## config.mk

```make
export PLATFORM = asap7
export DESIGN_NAME = sumador_pipe
export DESIGN_NICKNAME = d
export VERILOG_FILES = /design/src/rtl/sumador_pipe.sv
export SDC_FILE = /design/constraint.sdc
export NUM_CORES = 1
export LEC_CHECK = 0
export BUFFER_PORTS_ARGS = -buffer_cell BUFx4_ASAP7_75t_R
export CORE_MARGIN = 3
export CORE_UTILIZATION = 51
export CORNER = WC
export CTS_CLUSTER_DIAMETER = 20
export DETAILED_ROUTE_END_ITERATION = 12
export HOLD_SLACK_MARGIN = 5.0
export PLACE_DENSITY = 0.86
export SYNTH_ARGS = -nofsm -noshare
export SYNTH_HDL_FRONTEND = slang
export SYNTH_SLANG_ARGS = --single-unit
```

## constraint.sdc

```tcl
# times in ps, capacitances in fF
create_clock -name clk -period 400 [get_ports clk]
set_clock_uncertainty 20 [all_clocks]
set_input_delay 60 -clock clk [delete_from_list [all_inputs] [get_ports clk]]
set_output_delay 60 -clock clk [all_outputs]
set_load 3 [all_outputs]
```

## src/rtl/sumador_pipe.sv

```systemverilog
// sumador_pipe: pipelined add/subtract resolving one CHUNK slice per stage; Z/N/V built only with SUMADOR_FLAGS_EN
module sumador_pipe #(
  parameter int WIDTH = 8,
  parameter int CHUNK = 4
) (
  input  logic             clk,
  input  logic             rst,
  input  logic             in_valid,
  output logic             in_ready,
  input  logic [WIDTH-1:0] A,
  input  logic [WIDTH-1:0] B,
  input  logic             Cin,
  input  logic             Op,
  output logic             out_valid,
  input  logic             out_ready,
  output logic [WIDTH-1:0] S,
  output logic             Cout,
  output logic             Z,
  output logic             N,
  output logic             V
);
  localparam int STAGES = WIDTH / CHUNK;
  localparam int L = STAGES - 1;
  if ((WIDTH % CHUNK) != 0 || STAGES < 1) begin : g_bad_cfg
    $error("sumador_pipe: WIDTH must be a nonzero multiple of CHUNK");
  end
  logic [STAGES-1:0] v, c;
  logic [WIDTH-1:0]  r   [STAGES];
  logic [WIDTH-1:0]  b   [STAGES];
  logic [WIDTH-1:0]  nxt [STAGES];
  logic [CHUNK:0]    sum [STAGES];
  logic              adv;
  assign adv = !(out_valid && !out_ready);
  assign in_ready = adv;
  // r holds resolved low slices below the current stage and untouched A slices above it
  always_comb begin
    for (int k = 0; k < STAGES; k++) begin
      sum[k] = {1'b0, r[k][k*CHUNK +: CHUNK]} + {1'b0, b[k][k*CHUNK +: CHUNK]} + (CHUNK+1)'(c[k]);
      nxt[k] = r[k];
      nxt[k][k*CHUNK +: CHUNK] = sum[k][CHUNK-1:0];
    end
  end
  always_ff @(posedge clk) begin
    if (rst) begin
      v <= '0;
      out_valid <= 1'b0;
      S <= '0;
      Cout <= 1'b0;
    end else if (adv) begin
      v[0] <= in_valid;
      r[0] <= A;
      b[0] <= Op ? ~B : B;
      c[0] <= Cin ^ Op;
      for (int k = 1; k < STAGES; k++) begin
        v[k] <= v[k-1];
        r[k] <= nxt[k-1];
        b[k] <= b[k-1];
        c[k] <= sum[k-1][CHUNK];
      end
      out_valid <= v[L];
      if (v[L]) begin
        S <= nxt[L];
        Cout <= sum[L][CHUNK];
      end
    end
  end
`ifdef SUMADOR_FLAGS_EN
  always_ff @(posedge clk) begin
    if (rst) begin
      Z <= 1'b0;
      N <= 1'b0;
      V <= 1'b0;
    end else if (adv && v[L]) begin
      Z <= nxt[L] == '0;
      N <= nxt[L][WIDTH-1];
      V <= (r[L][WIDTH-1] == b[L][WIDTH-1]) && (nxt[L][WIDTH-1] != r[L][WIDTH-1]);
    end
  end
`else
  assign Z = 1'b0;
  assign N = 1'b0;
  assign V = 1'b0;
`endif
endmodule

```

==> results.sh, run 1 <==
export IMPL_m2_length_microns=168
export IMPL_finalWeightedCongestion=0.479
export IMPL_cts_buffers=5
export IMPL_drt_initial_drc_count=28
export IMPL_dp_cells=280
export IMPL_vias_per_cell=5.41
export IMPL_antennaDiodeCount=0
export IMPL_worst_pin_slew_ps=166
export IMPL_synth_largest_area_cell="DFFHQNx1"
export IMPL_num_rows=26
export IMPL_relSlewSlack_pct=48.2
export IMPL_status="finished, violations left"
export IMPL_route_m3_wl_microns=185
export IMPL_grt_setup_unrepaired="yes"
export IMPL_synth_top_area_share_pct=42.9
export IMPL_die_area_sq_um=182
export IMPL_boundaryPins=36
export IMPL_fin_area_sq_um=34.0
export IMPL_cap_violations=0
export IMPL_dpl_hpwl_microns=361
export IMPL_clk_latency_ps=78
export IMPL_cp_required_ps=438
export IMPL_grt_pass1_vias=1531
export IMPL_holdCritPathClass="in2reg"
export IMPL_num_vias=1619
export IMPL_setup_viol=4
export IMPL_reg2reg_depth=8
export IMPL_whs_path_depth=3
export IMPL_worstSetupEndpointType="flip-flop"
export IMPL_grt_pass1_wl_microns=710
export IMPL_die_height_microns=13.5
export IMPL_clock_tree_root_cell="BUFx2"
export IMPL_wl_per_cell_microns=1.50
export IMPL_netlist_area_sq_um=28.5
export IMPL_timing_fmax_ghz=2.29
export IMPL_fin_crit_sh_pct=109
export IMPL_final_common_cell="DFFHQNx1"
export IMPL_finalHoldViolCount=0
export IMPL_cts_num_sinks=42
export IMPL_p_leak_nw=392
export IMPL_clkTransAtPathRegs_ps=54
export IMPL_area_growth_pct=19.1
export IMPL_start_util_pct=54.5
export IMPL_fin_total_pwr_mw=0.263
export IMPL_antenna_left=0
export IMPL_drtPass1Iterations=2
export IMPL_clockBufferDepth=2
export IMPL_violations="setup timing"
export IMPL_regToRegSetupSlack_ps=-37
export IMPL_critical_path_class="reg2reg"
export IMPL_fin_ws_ps=-37.2
export IMPL_hold_end="r[0][0]"
export IMPL_r2r_start="b[0][12]"
export IMPL_seq_area_frac_synth_pct=42.9
export IMPL_finalWirelength_microns=448
export IMPL_post_dp_cell_area_sq_um=32.2
export IMPL_period_minus_slack_ps=437
export IMPL_min_from="A[0]"
export IMPL_tritoncts="done"
export IMPL_synthCells=207
export IMPL_pre_cts_ws_ps=-29.3
export IMPL_fin_cells=299
export IMPL_synth_area_leaders="DFFHQNx1, NAND2x1, XOR2x2"
export IMPL_worstPathMaxFanout=2
export IMPL_layout_nets=273
export IMPL_port_buffers=32
export IMPL_ys_ff_latch=42
export IMPL_rr_endpoint="S[6]"
export IMPL_grt_ovfl_total=0
export IMPL_yosys_cell_types_count=23
export IMPL_layout_common_cells="DFFHQNx1, BUFx4, BUFx2"
export IMPL_drc=0
export IMPL_arrival_ps=475
export IMPL_track_usage_pct=3.05
export IMPL_p_per_area_nw_per_um2=7750
export IMPL_syn_area_per_cell_sq_um=0.138
export IMPL_max_vdd_ir_drop_v=0.00238
export IMPL_start_kind="flip-flop"
export IMPL_maxSlewViolCount=0
export IMPL_die_width_microns=13.5
export IMPL_holdWs_ps=16.3
export IMPL_synth_warnings=1
export IMPL_grt_max_degree=26
export IMPL_dr_wl_m4_microns=65
export IMPL_core_sq_um=52.3
export IMPL_htreeDepth=2
export IMPL_drive_gt1_share_pct=51.0
==> worst max path at each step <==
stage          startpoint    to  slack, ps  depth (start not counted)
2_1_floorplan    b[0][12]  S[6]        -44                          9
3_3_place_gp     b[0][12]  S[6]        -20                          8
3_5_place_dp     b[0][12]  S[6]        -29                          8
4_1_cts          b[0][12]  S[6]        -36                          8
5_1_grt          b[0][12]  S[6]        -55                          8
6_report         b[0][12]  S[6]        -37                          8
==> through the flow <==
step	TNS [ps]	util, %
after floorplan	-59.1	-
after global placement	-19.7	61.6
after detailed placement	-32.9	61.6
after CTS	-43.5	64.5
after global routing	-157	65.0
final	-81.4	65.0
==> sequential cells by signal, summed over array words and instances (netlist names) <==
register   count
out_valid      1
Cout           1
v              2
b             12
S              8
c              2
r             16
==> critical path: stages (launching register included) <==
cell and delay, ps:
DFFHQNx1 89, INVx2 19, FAx1 42, INVx1 30, FAx1 50, XNOR2x2 68, XNOR2x2 41, NAND2x1 14
OA211x2 43
==> layout make-up <==
| type | instances | area, sq um |
|---|---|---|
| Fill cell | 260 | 18.3 |
| Multi-Input combinational cell | 117 | 13.3 |
| Sequential cell | 42 | 12.2 |
| Timing Repair Buffer | 53 | 4.83 |
| Tap cell | 52 | 1.52 |
| Inverter | 25 | 1.21 |
| Clock buffer | 7 | 0.773 |
| Tie cell | 3 | 0.131 |
==> kinds of logic (layout without fill, tap and decap cells) <==
kind of cell,Yosys count,count (layout),share of synthesized area [%]
xor+xnor,17,17,9.56
fa+ha+maj,12,12,6.54
buf+inv,47,85,10.4
flops,42,42,42.9
simple gates,45,45,14.6
compound gates,43,43,15.8
other cells,1,3,0.153
==> where the power goes <==
group	leakage [nW]	total (mW)	switching, mW	internal [mW]
clock network	13.2	0.0555	0.0290	0.0265
logic	251	0.0786	0.0304	0.0480
registers	128	0.129	0.0111	0.118
==> Yosys cell counts <==
cell and n:
AOI21x1 7, OA211x2 10, INVx2 2, XNOR2x2 5
AO21x1 8, NAND2x1 22, BUFx6f 2, NOR2x1 6
NOR2x2 2, BUFx3 6, OR2x2 2, AND3x1 8
XOR2x2 12, DFFHQNx1 42, FAx1 4, OA21x2 18
NAND2x2 1, TIELOx1 1, OR3x1 3, BUFx2 14
AND2x4 1, MAJx2 8, INVx1 23
==> repair_timing <==
| action | 4_1_cts | 5_1_grt |
|---|---|---|
| pin swaps | 4 | 6 |
| resized for setup | 5 | 1 |
| setup buffers | 2 | 3 |
| setup endpoints to repair | 5 | 5 |
| endpoints found under the hold margin | 7 | 0 |
| hold buffers | 8 | 0 |
==> layer usage <==
metal / global-route usage [%] / vias up / part of all wire (%)
M6: 0 / 0 / 0
M4: 2.40 / 25 / 15
M3: 5.27 / 57 / 41
M5: 1.44 / 2 / 6.3
M2: 5.99 / 822 / 38
M7: 0 / - / 0
M1: - / 713 / -
Power figures use the tool's default switching activity.
==> run 2, diff against run 1 <==
Settings changed: ABC_AREA set to 1.
==> run 2 against run 1 <==
Effect of this change: the flow now finishes without violations; sequential share of layout area down 0.64 points; die area grew 0.88%; setup slack improved by 62 ps; final area rose by 1.8%; clock power is 20% lower; sequential power about the same; synthesized cell count rose by 3.4%; cell count is 5.7% higher; critical endpoint is now in_ready; largest power group unchanged.
==> results.sh, run 2 <==
export IMPL_status="completed"
export IMPL_tritoncts="done"
export IMPL_drive_gt1_share_pct=37.0
export IMPL_dpl_hpwl_microns=396
export IMPL_layout_common_cells="DFFHQNx1, INVx1, BUFx4"
export IMPL_seq_area_frac_synth_pct=42.3
export IMPL_m2_length_microns=172
export IMPL_cp_endpoint="in_ready"
export IMPL_die_width_microns=13.5
export IMPL_start_kind="flip-flop"
export IMPL_finalHoldViolCount=0
export IMPL_arrival_ps=295
export IMPL_clock_tree_root_cell="BUFx2"
export IMPL_num_vias=1762
export IMPL_ys_ff_latch=42
export IMPL_yosysMostFrequentCell="DFFHQNx1"
export IMPL_p_leak_nw=396
export IMPL_grt_pass1_wl_microns=795
export IMPL_core_sq_um=54.7
export IMPL_setup_viol=0
export IMPL_crit_start="out_valid"
export IMPL_finalWeightedCongestion=0.484
export IMPL_port_buffers=32
export IMPL_start_util_pct=53.0
export IMPL_ys_flop_type="DFFHQNx1"
export IMPL_pre_cts_ws_ps=19.3
export IMPL_reg2reg_depth=6
export IMPL_fin_cells=316
export IMPL_cap_violations=0
export IMPL_relSlewSlack_pct=55.0
export IMPL_rr_endpoint="S[5]"
export IMPL_fin_crit_sh_pct=93.7
export IMPL_grt_setup_unrepaired="no"
export IMPL_ys_async_sr_fraction_pct=0
export IMPL_regMostFlops="r"
export IMPL_drtPass1Iterations=3
export IMPL_regToRegSetupSlack_ps=26
export IMPL_vias_per_cell=5.58
export IMPL_synthCells=214
export IMPL_area_growth_pct=19.4
export IMPL_clockBufferDepth=2
export IMPL_antenna_left=0
export IMPL_cts_num_sinks=42
export IMPL_layout_nets=287
export IMPL_dp_cells=296
export IMPL_cts_buffers=5
export IMPL_track_usage_pct=3.44
export IMPL_fin_tns_setup_ps=0
export IMPL_maxSlewViolCount=0
export IMPL_num_rows=27
export IMPL_timing_fmax_ghz=2.67
export IMPL_synth_warnings=1
export IMPL_netlist_area_sq_um=29.0
export IMPL_route_m3_wl_microns=217
export IMPL_largest_reg_flops=16
export IMPL_dr_wl_m4_microns=75
export IMPL_drt_initial_drc_count=40
export IMPL_p_per_area_nw_per_um2=7130
export IMPL_worst_pin_slew_ps=144
export IMPL_r2r_start="c[1]"
export IMPL_period_minus_slack_ps=375
export IMPL_synth_top_area_share_pct=42.3
export IMPL_grt_max_degree=19
export IMPL_die_height_microns=13.5
export IMPL_grt_pass1_vias=1669
export IMPL_critical_path_class="reg2out"
export IMPL_drc=0
export IMPL_yosys_top_cells_count="DFFHQNx1, INVx1, AO21x1"
export IMPL_grt_ovfl_total=0
export IMPL_max_vdd_ir_drop_v=0.00173
export IMPL_whs_path_depth=3
export IMPL_final_common_cell="DFFHQNx1"
export IMPL_holdCritPathClass="in2reg"
export IMPL_boundaryPins=36
export IMPL_worstPathMaxFanout=14
export IMPL_fin_total_pwr_mw=0.247
export IMPL_die_area_sq_um=183
export IMPL_antennaDiodeCount=0
export IMPL_syn_area_per_cell_sq_um=0.135
export IMPL_finalWirelength_microns=489
export IMPL_yosys_cell_types_count=26
export IMPL_clk_latency_ps=80
export IMPL_synth_area_leaders="DFFHQNx1, AO21x1, OA21x2"
export IMPL_worstSetupEndpointType="primary output"
export IMPL_largest_registers="r: 16 flops, b: 12 flops, S: 8 flops"
export IMPL_htreeDepth=2
export IMPL_synth_largest_area_cell="DFFHQNx1"
export IMPL_fin_ws_ps=25.1
export IMPL_cp_required_ps=320
export IMPL_clkTransAtPathRegs_ps=57
export IMPL_wl_per_cell_microns=1.55
[run 2: area by class of cell]
type                    count  area, sq um
clock inverters             1       0.0729
fillers                   292         20.1
tie cells                   3        0.131
flip-flops and latches     42         12.2
clock buffers               7        0.510
well taps                  54         1.57
multi-input cells         123         13.6
inverters                  36         1.68
repair buffers             50         4.74
[run 2: worst min path at each step]
stage / start / endpoint
finish: out_ready / out_valid
global route: A[1] / r[0][1]
CTS: A[3] / r[0][3]
detailed placement: b[0][6] / b[0][14]
global placement: b[0][6] / b[0][14]
floorplan: b[0][6] / b[0][14]
[run 2: cell families (layout without fill, tap and decap cells)]
family	count (synthesis)	after routing	synth area share, %
AND/OR/NAND/NOR	32	32	10.3
buffers and inverters	48	94	10.5
adder cells (fa/ha/maj)	4	4	2.82
flip-flops	42	42	42.3
other	1	3	0.151
XOR/XNOR	15	15	8.30
AO/OA/AOI/OAI	72	72	25.7
[run 2: repair_timing]
| item | 4_1_cts | 5_1_grt |
|---|---|---|
| hold buffers | 9 | 0 |
| resized for setup | 2 | 0 |
| setup buffers | 1 | 2 |
| endpoints found under the hold margin | 16 | 0 |
| pin swaps | 0 | 3 |
| endpoints found under the setup margin | 1 | 2 |
[run 2: critical path: stages, from the launching register on]
cell and delay (ps):
DFFHQNx1 104, NOR2x2 31, INVx4 28, BUFx4 51
[run 2: metrics by stage]
stage / hold WS (ps) / instance area, sq um / utilization (%)
floorplan: 53.9 / 29.1 / -
CTS: 11.7 / 34.5 / 63.0
detailed placement: 57.5 / 33.1 / 60.5
finish: 15.8 / 34.6 / 63.2
global placement: 55.8 / 33.1 / 60.5
global route: 8.83 / 34.6 / 63.2
[run 2: routing by layer]
layer	part of all wire (%)	global-route usage, %	up-vias
M7	0	0	-
M6	0	0	0
M5	4.7	1.38	0
M4	15	2.99	22
M3	44	6.30	62
M2	35	6.34	923
M1	-	-	755
[run 2: report_power, final]
group | total (mW) | internal, mW | switching [mW]
Sequential | 0.127 | 0.117 | 0.00978
Combinational | 0.0751 | 0.0399 | 0.0349
Clock | 0.0446 | 0.0147 | 0.0300
==> run 3, diff against run 2 <==
Settings changed: ABC_CLOCK_PERIOD_IN_PS set to 400, REMOVE_ABC_BUFFERS set to 1.
==> run 3 against run 2 <==
Effect of this change: count of clock-buffer cells in the layout is the same; worst hold slack lost 2.3 ps; combinational power shrank 0.8%; setup slack lost 9.3 ps; cell count is the same; die area is the same; clock power grew 42%; sequential power is essentially flat; global-route usage shrank 0.17 points; fmax shrank 2.4%; first-iteration DRC count grew 15%; sequential share of layout area shrank 0.44 points; critical path type unchanged.
==> results.sh, run 3 (synthesis results as in run 2) <==
export IMPL_pre_cts_ws_ps=26.4
export IMPL_num_rows=27
export IMPL_maxSlewViolCount=0
export IMPL_grt_pass1_wl_microns=766
export IMPL_track_usage_pct=3.28
export IMPL_tritoncts="done"
export IMPL_whs_path_depth=3
export IMPL_rr_endpoint="S[5]"
export IMPL_crit_start="out_valid"
export IMPL_period_minus_slack_ps=384
export IMPL_vias_per_cell=5.44
export IMPL_clk_latency_ps=83
export IMPL_grt_ovfl_total=0
export IMPL_layout_nets=287
export IMPL_core_sq_um=54.7
export IMPL_layout_common_cells="DFFHQNx1, INVx1, BUFx4"
export IMPL_regMostFlops="r"
export IMPL_start_kind="flip-flop"
export IMPL_finalHoldViolCount=0
export IMPL_p_leak_nw=408
export IMPL_final_common_cell="DFFHQNx1"
export IMPL_p_per_area_nw_per_um2=7550
export IMPL_holdWs_ps=13.5
export IMPL_clock_tree_root_cell="BUFx2"
export IMPL_cap_violations=0
export IMPL_cts_num_sinks=42
export IMPL_m2_usage_pct=6.64
export IMPL_clockBufferDepth=2
export IMPL_die_width_microns=13.5
export IMPL_drive_gt1_share_pct=37.0
export IMPL_timing_fmax_ghz=2.60
export IMPL_worst_pin_slew_ps=135
export IMPL_reg2reg_depth=6
export IMPL_largest_registers="r: 16 flops, b: 12 flops, S: 8 flops"
export IMPL_num_vias=1720
export IMPL_holdCritPathClass="in2reg"
export IMPL_register_area_sq_um=12.2
export IMPL_grt_pass1_vias=1715
export IMPL_fin_total_pwr_mw=0.265
export IMPL_multi_input_area_sq_um=13.6
export IMPL_drt_initial_drc_count=46
export IMPL_setup_viol=0
export IMPL_post_dp_cell_area_sq_um=33.2
export IMPL_die_area_sq_um=183
export IMPL_dp_cells=296
export IMPL_worstPathMaxFanout=14
export IMPL_die_height_microns=13.5
export IMPL_cp_required_ps=320
export IMPL_max_vdd_ir_drop_v=0.00201
export IMPL_start_util_pct=53.0
export IMPL_finalWeightedCongestion=0.493
export IMPL_antenna_left=0
export IMPL_status="completed"
export IMPL_dpl_hpwl_microns=379
export IMPL_htreeDepth=2
export IMPL_grtUsagem4_pct=2.75
export IMPL_drc=0
export IMPL_grt_use_m3_pct=5.21
export IMPL_fin_crit_sh_pct=96.1
export IMPL_finalWirelength_microns=468
export IMPL_min_from="out_ready"
export IMPL_wl_per_cell_microns=1.48
export IMPL_clkTransAtPathRegs_ps=64
export IMPL_r2r_start="c[1]"
export IMPL_hold_end="out_valid"
export IMPL_fin_area_sq_um=35.0
export IMPL_largest_reg_flops=16
export IMPL_boundaryPins=36
export IMPL_relSlewSlack_pct=57.7
export IMPL_drtPass1Iterations=2
export IMPL_fin_ws_ps=15.7
export IMPL_fin_cells=316
export IMPL_regToRegSetupSlack_ps=19
export IMPL_arrival_ps=304
export IMPL_antennaDiodeCount=0
export IMPL_port_buffers=32
export IMPL_critical_path_class="reg2out"
export IMPL_grt_max_degree=16
export IMPL_grt_busiest_layer="M2"
export IMPL_fillCellCount=288
export IMPL_area_growth_pct=20.9
export IMPL_worstSetupEndpointType="primary output"
export IMPL_cts_buffers=5
export IMPL_grt_setup_unrepaired="no"
run 3: worst max-delay path by stage:
stage / endpoint
after floorplan: b[0][2]
after global placement: S[5]
after detailed placement: S[5]
after CTS: in_ready
after global routing: in_ready
final: in_ready
run 3: worst max-delay path: stages, from the launching register on:
cell	delay, ps
DFFHQNx1	106
NOR2x2	34
INVx4	29
BUFx4	51
run 3: power by group:
part / switching [mW] / leakage, nW / total (mW) / internal (mW)
clock: 0.0311 / 16.6 / 0.0635 / 0.0324
combinational: 0.0344 / 266 / 0.0745 / 0.0398
sequential: 0.00960 / 125 / 0.127 / 0.117
run 3: repair_timing:
action	4_1_cts	5_1_grt
endpoints found under the hold margin	15	0
setup buffers	1	2
setup endpoints to repair	1	1
hold buffers	9	0
pin swaps	0	1
resized for setup	2	0
run 3: layout make-up:
type                            count  share of cell area (%)
Sequential cell                    42                    35.0
Clock inverter                      1                   0.208
Clock buffer                        7                    2.50
Inverter                           36                    4.79
Timing Repair Buffer               50                    13.7
Tap cell                           54                    4.49
Multi-Input combinational cell    123                    39.0
Tie cell                            3                   0.375
run 3: metrics by stage:
stage / utilization (%) / TNS (ps)
2_1_floorplan: - / -6.32
3_3_place_gp: 60.6 / 0
3_5_place_dp: 60.6 / 0
4_1_cts: 63.8 / 0
5_1_grt: 64.0 / 0
6_report: 64.0 / 0
run 3: routing by layer:
| layer | up-vias | routed length, microns |
|---|---|---|
| M1 | 755 | - |
| M3 | 60 | 183 |
| M6 | 0 | 0 |
| M5 | 0 | 27 |
| M2 | 893 | 180 |
| M4 | 12 | 76 |
| M7 | - | 0 |
